===== config.mk =====
export PLATFORM = asap7
export DESIGN_NAME = cmd_dispatch
export DESIGN_NICKNAME = d
export VERILOG_FILES = /design/src/rtl/cmd_dispatch.sv
export SDC_FILE = /design/constraint.sdc
export NUM_CORES = 1
export LEC_CHECK = 0
export BUFFER_PORTS_ARGS = -buffer_cell BUFx2_ASAP7_75t_R
export CAP_MARGIN = 20
export CORE_ASPECT_RATIO = 0.5
export CORE_MARGIN = 1.5
export CORE_UTILIZATION = 30
export CORNER = TC
export DETAILED_ROUTE_END_ITERATION = 6
export MAX_ROUTING_LAYER = M5
export RECOVER_POWER = 50
export SLEW_MARGIN = 20
export SYNTH_ARGS = -nofsm -noshare
export SYNTH_HDL_FRONTEND = slang
export SYNTH_SLANG_ARGS = --single-unit

===== constraint.sdc =====
# times in ps, capacitances in fF
create_clock -name clock -period 317 [get_ports clock]
set_clock_uncertainty 20 [all_clocks]
set_input_delay 47.55 -clock clock [delete_from_list [all_inputs] [get_ports clock]]
set_output_delay 47.55 -clock clock [all_outputs]
set_load 2 [all_outputs]

===== src/rtl/cmd_dispatch.sv =====
// rtl/cmd_dispatch.sv - host command dispatcher: FIFO pop, decode, peripheral handoff, aux pins, delay
// Optional peripheral-ack timeout enabled by defining CMD_DISPATCH_TIMEOUT_EN.
module cmd_dispatch #(
   parameter int DATA_W     = 8,
   parameter int AUX_N      = 2,
   parameter int PRESCALE_W = 4,
   parameter int TO_W       = 12
) (
   input  logic                clock,
   input  logic                reset,
   input  logic                in_fifo_out_nempty,
   output logic                in_fifo_out_pop,
   input  logic [8+DATA_W-1:0] in_fifo_out_data,
   input  logic                out_fifo_in_full,
   output logic                out_fifo_in_shift,
   output logic [DATA_W-1:0]   out_fifo_in_data,
   output logic                per_req,
   output logic [1:0]          per_op,
   output logic [DATA_W-1:0]   per_wdata,
   input  logic                per_ack,
   input  logic [DATA_W-1:0]   per_rdata,
   output logic [AUX_N-1:0]    aux_out,
   output logic [AUX_N-1:0]    aux_oe,
   input  logic [AUX_N-1:0]    aux_in,
   output logic                busy,
   output logic                err
);

   localparam int CMD_W = 8 + DATA_W;

   typedef enum logic [2:0] {
      S_IDLE,
      S_DECODE,
      S_PER_WAIT,
      S_DELAY,
      S_PUSH
   } state_e;

   state_e              state_q, state_d;
   logic [CMD_W-1:0]    cmd_q, cmd_d;
   logic                per_req_q, per_req_d;
   logic [1:0]          per_op_q, per_op_d;
   logic [DATA_W-1:0]   per_wdata_q, per_wdata_d;
   logic [AUX_N-1:0]    aux_out_q, aux_out_d;
   logic [AUX_N-1:0]    aux_oe_q, aux_oe_d;
   logic [DATA_W-1:0]   data_q, data_d;
   logic [DATA_W-1:0]   tick_q, tick_d;
   logic [PRESCALE_W-1:0] pre_q, pre_d;
   logic                err_q, err_d;
`ifdef CMD_DISPATCH_TIMEOUT_EN
   logic [TO_W-1:0]     to_q, to_d;
`endif

   logic [7:0]          opcode;
   logic [DATA_W-1:0]   payload;
   logic                pop_c, shift_c;
   logic                aux_hit;
   logic                aux_rd_bit;

   assign opcode  = cmd_q[CMD_W-1:DATA_W];
   assign payload = cmd_q[DATA_W-1:0];

   always_comb begin
      state_d     = state_q;
      cmd_d       = cmd_q;
      per_req_d   = per_req_q;
      per_op_d    = per_op_q;
      per_wdata_d = per_wdata_q;
      aux_out_d   = aux_out_q;
      aux_oe_d    = aux_oe_q;
      data_d      = data_q;
      tick_d      = tick_q;
      pre_d       = pre_q;
      err_d       = err_q;
`ifdef CMD_DISPATCH_TIMEOUT_EN
      to_d        = to_q;
`endif
      pop_c       = 1'b0;
      shift_c     = 1'b0;
      aux_hit     = 1'b0;
      aux_rd_bit  = 1'b0;

      // Channel decode by comparison keeps the payload width independent of AUX_N.
      for (int i = 0; i < AUX_N; i++) begin
         if (payload == DATA_W'(i)) begin
            aux_hit    = 1'b1;
            aux_rd_bit = aux_in[i];
         end
      end

      case (state_q)
         S_IDLE: begin
            if (in_fifo_out_nempty) begin
               cmd_d   = in_fifo_out_data;
               pop_c   = 1'b1;
               state_d = S_DECODE;
            end
         end

         S_DECODE: begin
            state_d = S_IDLE;
            case (opcode)
               8'h00, 8'h01, 8'h02: begin
                  per_req_d   = 1'b1;
                  per_op_d    = opcode[1:0];
                  per_wdata_d = payload;
`ifdef CMD_DISPATCH_TIMEOUT_EN
                  to_d        = '0;
`endif
                  state_d     = S_PER_WAIT;
               end
               8'h10: begin
                  tick_d = '0;
                  pre_d  = '0;
                  if (payload != '0) state_d = S_DELAY;
               end
               8'h20, 8'h21, 8'h22, 8'h23: begin
                  if (!aux_hit) begin
                     err_d = 1'b1;
                  end else if (opcode == 8'h23) begin
                     data_d    = '0;
                     data_d[0] = aux_rd_bit;
                     state_d   = S_PUSH;
                  end else begin
                     for (int i = 0; i < AUX_N; i++) begin
                        if (payload == DATA_W'(i)) begin
                           aux_oe_d[i] = (opcode != 8'h22);
                           if (opcode != 8'h22) aux_out_d[i] = opcode[0];
                        end
                     end
                  end
               end
               default: err_d = 1'b1;
            endcase
         end

         S_PER_WAIT: begin
            if (per_ack) begin
               per_req_d = 1'b0;
               if (per_op_q == 2'b00) begin
                  data_d  = per_rdata;
                  state_d = S_PUSH;
               end else begin
                  state_d = S_IDLE;
               end
            end
`ifdef CMD_DISPATCH_TIMEOUT_EN
            else if (to_q == '1) begin
               per_req_d = 1'b0;
               err_d     = 1'b1;
               if (per_op_q == 2'b00) begin
                  data_d  = '1;
                  state_d = S_PUSH;
               end else begin
                  state_d = S_IDLE;
               end
            end else begin
               to_d = to_q + TO_W'(1);
            end
`endif
         end

         S_DELAY: begin
            if (pre_q == '1) begin
               pre_d = '0;
               if (tick_q + DATA_W'(1) == payload) begin
                  tick_d  = '0;
                  state_d = S_IDLE;
               end else begin
                  tick_d = tick_q + DATA_W'(1);
               end
            end else begin
               pre_d = pre_q + PRESCALE_W'(1);
            end
         end

         S_PUSH: begin
            if (!out_fifo_in_full) begin
               shift_c = 1'b1;
               state_d = S_IDLE;
            end
         end

         default: state_d = S_IDLE;
      endcase
   end

   always_ff @(posedge clock) begin
      if (reset) begin
         state_q     <= S_IDLE;
         cmd_q       <= '0;
         per_req_q   <= 1'b0;
         per_op_q    <= '0;
         per_wdata_q <= '0;
         aux_out_q   <= '0;
         aux_oe_q    <= '0;
         data_q      <= '0;
         tick_q      <= '0;
         pre_q       <= '0;
         err_q       <= 1'b0;
`ifdef CMD_DISPATCH_TIMEOUT_EN
         to_q        <= '0;
`endif
      end else begin
         state_q     <= state_d;
         cmd_q       <= cmd_d;
         per_req_q   <= per_req_d;
         per_op_q    <= per_op_d;
         per_wdata_q <= per_wdata_d;
         aux_out_q   <= aux_out_d;
         aux_oe_q    <= aux_oe_d;
         data_q      <= data_d;
         tick_q      <= tick_d;
         pre_q       <= pre_d;
         err_q       <= err_d;
`ifdef CMD_DISPATCH_TIMEOUT_EN
         to_q        <= to_d;
`endif
      end
   end

   // Strobes are suppressed during reset so no FIFO word is consumed or produced.
   assign in_fifo_out_pop   = pop_c & ~reset;
   assign out_fifo_in_shift = shift_c & ~reset;
   assign out_fifo_in_data  = data_q;
   assign per_req           = per_req_q;
   assign per_op            = per_op_q;
   assign per_wdata         = per_wdata_q;
   assign aux_out           = aux_out_q;
   assign aux_oe            = aux_oe_q;
   assign busy              = (state_q != S_IDLE);
   assign err               = err_q;

endmodule


==> results of run 1 <==
[metal layers]
layer	share of wire	vias to the layer above	wire length, microns
M7	0	-	0
M6	0	0	0
M5	0.048	0	43
M4	0.049	44	44
M3	0.45	123	400
M2	0.45	1675	405
M1	-	1324	-
[worst max-delay path, delay by kind of cell (launching register included)]
family / cells / cell delay (ps)
xor+xnor: 1 / 30
flops: 1 / 60
compound gates: 1 / 34
simple gates: 5 / 176
[logic make-up (layout without fill, tap and decap cells)]
| group | Yosys count | after routing |
|---|---|---|
| AOI/OAI and AO/OA | 107 | 107 |
| xor gates and xnor gates | 10 | 10 |
| buffers and inverters | 75 | 179 |
| DFF | 55 | 55 |
| and+or+nand+nor | 82 | 82 |
[cells in the final DEF, fill, tap and decap left out, types with 2 or more instances in the layout]
| master | instances |
|---|---|
| NOR2x1 | 8 |
| BUFx4 | 5 |
| OR2x2 | 7 |
| AO32x1 | 5 |
| AND3x1 | 14 |
| OA211x2 | 33 |
| AO22x1 | 7 |
| OR3x1 | 4 |
| OA21x2 | 5 |
| NAND2x1 | 19 |
| AND2x2 | 16 |
| OAI21x1 | 4 |
| INVx1 | 57 |
| AOI211x1 | 8 |
| DFFHQNx1 | 54 |
| AOI21x1 | 5 |
| XNOR2x2 | 7 |
| AO21x1 | 39 |
| OR3x2 | 2 |
| INVx6 | 2 |
| BUFx3 | 30 |
| AND4x1 | 6 |
| XNOR2x1 | 2 |
| OR4x1 | 3 |
| BUFx2 | 82 |
[area by class of cell]
class / instances / area share
timing repair buffer: 114 / 0.174
inverter: 57 / 0.0488
tap: 60 / 0.0343
multi-input combinational: 199 / 0.411
clock inverter: 2 / 0.00457
sequential: 55 / 0.314
clock buffer: 6 / 0.0140
[metrics by stage]
stage | utilization | area, sq um | power, uW | worst slack [ps] | hold slack, ps
after floorplan | - | 40.9 | 605 | -44.7 | 31.9
after global placement | 0.357 | 47.6 | 694 | -10.9 | 33.7
after detailed placement | 0.357 | 47.6 | 694 | -12.1 | 34.8
after CTS | 0.379 | 50.6 | 817 | -7.35 | 9.03
after global routing | 0.383 | 51.1 | 853 | -16.2 | 7.71
final | 0.383 | 51.1 | 823 | -7.60 | 9.84
[worst paths after layout]
check | to | cells after the start | slack [ps] | start
max | tick_q[2]$_SDFFE_PP0P_ | 7 | -8 | tick_q[1]$_SDFFE_PP0P_
min | err$_SDFFE_PP0P_ | 3 | 10 | reset
max reg2reg | tick_q[2]$_SDFFE_PP0P_ | 7 | -8 | tick_q[1]$_SDFFE_PP0P_
min reg2reg | err$_SDFFE_PP0P_ | 1 | 33 | err$_SDFFE_PP0P_
[sequential cells by signal, indices dropped and copies added (netlist names)]
register and count:
out_fifo_in_data 8, per_op 2, aux_oe 2, err 1, cmd_q 16, pre_q 4
state_q 3, aux_out 2, per_wdata 8, per_req 1, tick_q 8
[what timing repair did]
item / in CTS / in global routing
hold endpoints to repair: 30 / 0
hold buffers: 25 / 0
gates resized for setup: 3 / 2
pin swaps: 0 / 0
cloned: 0 / 0
setup buffers: 2 / 4
endpoints found under the setup margin: 13 / 19
[power groups by stage]
stage	clock [uW]	sequential, uW	combinational [uW]
after CTS	121	311	384
after detailed placement	0	322	372
after global routing	126	313	415
after global placement	0	321	372
after floorplan	0	319	287
final	119	310	394
==> impl_results.md, run 1 <==
- Peak Freq: 3080 MHz
- DR iter-0 viols: 81
- Yosys top cell area share: 0.392
- Crit path max fanout: 5
- Multi-input logic area: 21.0 sq um
- Largest net degree at the start of global routing: 25
- CTS buffer count: 5
- Syn. warnings: 1
- Final worst slack: -7.60 ps
- Vias in the first global route: 3001
- Fillers: 686
- Area leader, netlist: DFFHQNx1
- GR Util M2: 0.116
- Chip height: 11.3 microns
- Placed Instances: 454
- Sw Pwr: 291 uW
- Worst path required time: 355 ps
- Slowest cell on the critical path: DFFHQNx1
- CTS root buf: BUFx4
- DP Wirelength: 687 microns
- Dominant cells by area after synthesis: DFFHQNx1 39%, OA211x2 9.4%, AO21x1 8.3%
- Clk sinks: 55
- All-Layer GR Usage: 0.0639
- Setup crit end kind: flop
- Sequential Power Share: 0.377
- Period minus WS final: 325 ps
- Design internal power: 532 uW
- Vias/cell: 6.42
- Final Net Count: 463
- IO Pins: 58
- Worst EP arrival: 362 ps
- Clock power frac: 0.144
- Area growth, synth to finish: 24.9%
- Compound-cell area share of the yosys netlist: 0.289
- Gr busiest metal: M2
- Vias: 3166
- Top post-synthesis cells by count: 57 x INVx1, 55 x DFFHQNx1, 39 x AO21x1
- Critical Path, Cell by Cell: OR3x1 > OR3x2 > OR2x2 > XNOR2x2 > AND4x2 > NOR2x1 > AO32x1
- Setup TNS: -45.8 ps
- Sw frac: 0.353
- Final WL: 893 microns
- Die width: 19.5 microns
- CTS tree: built
- Failing checks: negative setup slack
- P_leak: 0.0490 uW
- CTS HTree Levels: 2
- CTS max path bufs: 2
- Fin. Hold Viols: 0
- CTS clk-pin slew, worst paths: 32 ps
- Post-synthesis register bit count: 55
- Count of different cell masters after synthesis: 26
- CP peak stage delay: 60 ps
- Drt pass-1 iters: 3
- Top FF cell, synth: DFFHQNx1
- DIE AREA: 220 sq um
- GP Congestion: 0.597
- Peak VDD IR: 4.88 mV
- Area share of xor/xnor cells in the synthesized design: 0.0399
- Max-cap viol count: 0
- Syn_area_per_cell: 0.124 sq um
- Count leader, synth: INVx1
- Sequential Area: 16.1 sq um
- Synth Instances: 329
- Seq/Total Area, Yosys: 0.392
- PD cells: 16100 nW/um^2
- Mapped Nets: 360
- Core Region: 133 sq um
- Cell Rows: 30
- Grt M4 use: 0.0128
- Cell area after synthesis: 40.9 sq um
- Antenna Cells: 0
- Comb pwr share: 0.479
- Initial Util: 0.307
- Worst skew pair latency: 61 ps
- RSZ-0062 raised after global routing: true
- Post-DRT Antenna Nets: 0
- Setup CP Type: reg -> reg
- Setup violations, final: 8
- Main combinational cell family by area after synthesis: compound AO/OA/AOI/OAI gates
- HP Class: in -> reg
- I/O Buffers: 57
- Worst slew pin tran: 92.3 ps
- Setup crit start kind: flop
- Grt total ovfl: 0
- Slew margin rel.: 0.712
- WL/cell: 1.81 microns
- Fin crit share: 1.02
- Status: finished with violations
- M3 Usage GRT: 0.0925
- Post-synthesis async set-or-reset flop share: 0
- Drt drc: 0
- Fin cells: 493
- Post-synthesis simple-gate area fraction: 0.180
- Slew Viols, Final: 0
- Share of cells above drive strength 1: 0.455
- Adder-cell share of the synthesized area: 0
- Global-route wire length before repair: 1410 microns
Note: power is estimated with default switching activity, not from simulation.
==> inputs of run 2 (changes only) <==
--- a/config.mk
+++ b/config.mk
@@ -7,12 +7,15 @@
 export LEC_CHECK = 0
 export BUFFER_PORTS_ARGS = -buffer_cell BUFx2_ASAP7_75t_R
 export CAP_MARGIN = 20
+export CELL_PAD_IN_SITES_DETAIL_PLACEMENT = 1
+export CELL_PAD_IN_SITES_GLOBAL_PLACEMENT = 2
 export CORE_ASPECT_RATIO = 0.5
 export CORE_MARGIN = 1.5
 export CORE_UTILIZATION = 30
 export CORNER = TC
 export DETAILED_ROUTE_END_ITERATION = 6
 export MAX_ROUTING_LAYER = M5
+export PLACE_DENSITY_LB_ADDON = 0.1
 export RECOVER_POWER = 50
 export SLEW_MARGIN = 20
 export SYNTH_ARGS = -nofsm -noshare
--- a/constraint.sdc
+++ b/constraint.sdc
@@ -3,4 +3,4 @@
 set_clock_uncertainty 20 [all_clocks]
 set_input_delay 47.55 -clock clock [delete_from_list [all_inputs] [get_ports clock]]
 set_output_delay 47.55 -clock clock [all_outputs]
-set_load 2 [all_outputs]
+set_load 10 [all_outputs]
==> run 2 against run 1 <==
The flow still finishes with violations (negative setup slack). Sequential share of layout area down 0.68 points. Combinational power up 18%. Routed wire length is 17% higher. Core utilization grew 0.85 points. Register-to-register slack improved by 2 ps. Hold slack got worse by 8.4 ps. Via count rose by 4.1%. Power increased by 16%. Sequential cell count did not move. Sequential power is essentially flat. Design area rose by 2.2%.
==> impl_results.md, run 2 (synthesized netlist as in run 1, its figures left out) <==
- Status: finished with violations
- Failing checks: negative setup slack
- RR Endpoint: state_q[2]$_SDFFE_PP0P_
- DR iter-0 viols: 93
- All-Layer GR Usage: 0.0759
- Reg-to-reg startpoint: tick_q[2]$_SDFFE_PP0P_
- Final worst slack: -5.16 ps
- Share of cells above drive strength 1: 0.470
- Worst setup path start: tick_q[2]$_SDFFE_PP0P_
- WL M4: 68 microns
- Global-route wire length before repair: 1650 microns
- Critical path buffers and inverters: 0
- Setup violations, final: 8
- Critical path endpoint: state_q[2]$_SDFFE_PP0P_
- Area growth, synth to finish: 27.7%
- Period minus WS final: 322 ps
- Setup crit end kind: flop
- Worst path required time: 347 ps
- Crit path depth: 7
- Placed Instances: 457
- M3 wire length: 456 microns
- Critical Path, Cell by Cell: OR3x1 > OR3x2 > OR2x2 > XNOR2x2 > AND4x2 > AO21x2 > AO21x2
- Crit path max fanout: 5
- Fin. Hold Viols: 0
- Initial Util: 0.307
- RSZ-0062 raised after global routing: true
- Chip height: 11.3 microns
- Most frequent cells in the layout: 80 x BUFx2, 57 x INVx1, 54 x DFFHQNx1
- R2R setup slack: -5 ps
- CTS root buf: BUFx4
- Final WL: 1040 microns
- CTS tree: built
- P_leak: 0.0513 uW
- Drt pass-1 iters: 2
- CTS buffer count: 5
- Drt drc: 0
- PD cells: 18200 nW/um^2
- I/O Buffers: 57
- Most common library cell in the layout ignoring fill and taps: BUFx2
- CTS HTree Levels: 2
- CP peak stage delay: 59 ps
- M2 WL: 485 microns
- Worst EP arrival: 352 ps
- DIE AREA: 220 sq um
- Core Region: 133 sq um
- Setup WS pre-CTS: -15.3 ps
- Vias: 3296
- Worst skew pair latency: 61 ps
- Final core occ: 0.391
- Slowest cell on the critical path: DFFHQNx1
- Crit-path most repeated cell: AO21x2
- Clk sinks: 55
- Max-cap viol count: 0
- R2R depth: 7
- Antenna Cells: 0
- Final Net Count: 468
- Cell Rows: 30
- CTS clk-pin slew, worst paths: 32 ps
- Slew margin rel.: 0.697
- Die width: 19.5 microns
- Peak Freq: 3100 MHz
- CTS max path bufs: 2
- Final Cell Area: 52.2 sq um
- Fin crit share: 1.02
- Vias in the first global route: 3308
- Post-DRT Antenna Nets: 0
- Placed Area: 47.8 sq um
- Worst slew pin tran: 97.0 ps
- DP Wirelength: 797 microns
- Setup TNS: -11.6 ps
- Grt total ovfl: 0
- WL/cell: 2.09 microns
- Slew Viols, Final: 0
- Setup CP Type: reg -> reg
- IO Pins: 58
- Fin cells: 498
- Peak VDD IR: 5.23 mV
- Vias/cell: 6.62
- Largest net degree at the start of global routing: 25
- Setup crit start kind: flop
- Largest register FFs: 16
- HP Class: in -> reg
- CP delay by family, top: simple AND/OR/NAND/NOR gates
- GP Congestion: 0.596
- Top reg by flops: cmd_q
run 2: final cells by class:
class                           count  area (sq um)
Clock buffer                        8          1.59
Inverter                           57          2.49
Fill cell                         852          81.2
Sequential cell                    55          16.1
Multi-Input combinational cell    199          21.0
Tap cell                           60          1.75
Timing Repair Buffer              119          9.30
run 2: per-stage QoR:
step	hold slack, ps	total power, uW
2_1_floorplan	31.9	671
3_3_place_gp	33.4	762
3_5_place_dp	33.8	764
4_1_cts	0.0735	944
5_1_grt	0.757	984
6_report	1.43	952
run 2: worst min path at each step:
stage                     cells past startpoint        startpoint                               end  slack, ps
after floorplan                               1  err$_SDFFE_PP0P_                  err$_SDFFE_PP0P_         32
after global placement                        1  err$_SDFFE_PP0P_                  err$_SDFFE_PP0P_         33
after detailed placement                      1  err$_SDFFE_PP0P_                  err$_SDFFE_PP0P_         34
after CTS                                     3      per_rdata[5]  out_fifo_in_data[5]$_SDFFE_PP0P_       0.07
after global routing                          3      per_rdata[4]  out_fifo_in_data[4]$_SDFFE_PP0P_        0.8
final                                         3             reset              per_req$_SDFFE_PP0P_          1
run 2: timing repair:
action / in CTS / in global routing
hold buffers: 18 / 5
setup buffers: 4 / 6
endpoints found under the hold margin: 18 / 5
pin swaps: 5 / 10
resized for setup: 5 / 5
endpoints found under the setup margin: 14 / 18
run 2: routing by layer:
metal  share of wire  track usage  up-vias
M7                 0            -        -
M6                 0            -        0
M5             0.031       0.0137        0
M4             0.065       0.0210       26
M3              0.44        0.110      136
M2              0.47        0.139     1801
M1                 -            -     1333
run 2: worst register-to-register path: cells and delay by family, from the launching register on:
family / cells / stage delay (ps)
simple gates: 4 / 154
flops: 1 / 59
compound gates: 2 / 50
xor+xnor: 1 / 30
run 2: report_power, final:
group          internal [uW]  total (uW)  switching (uW)
logic                    203         465             262
clock network            105         176            71.7
registers                282         311            28.9
total                    590         952             362
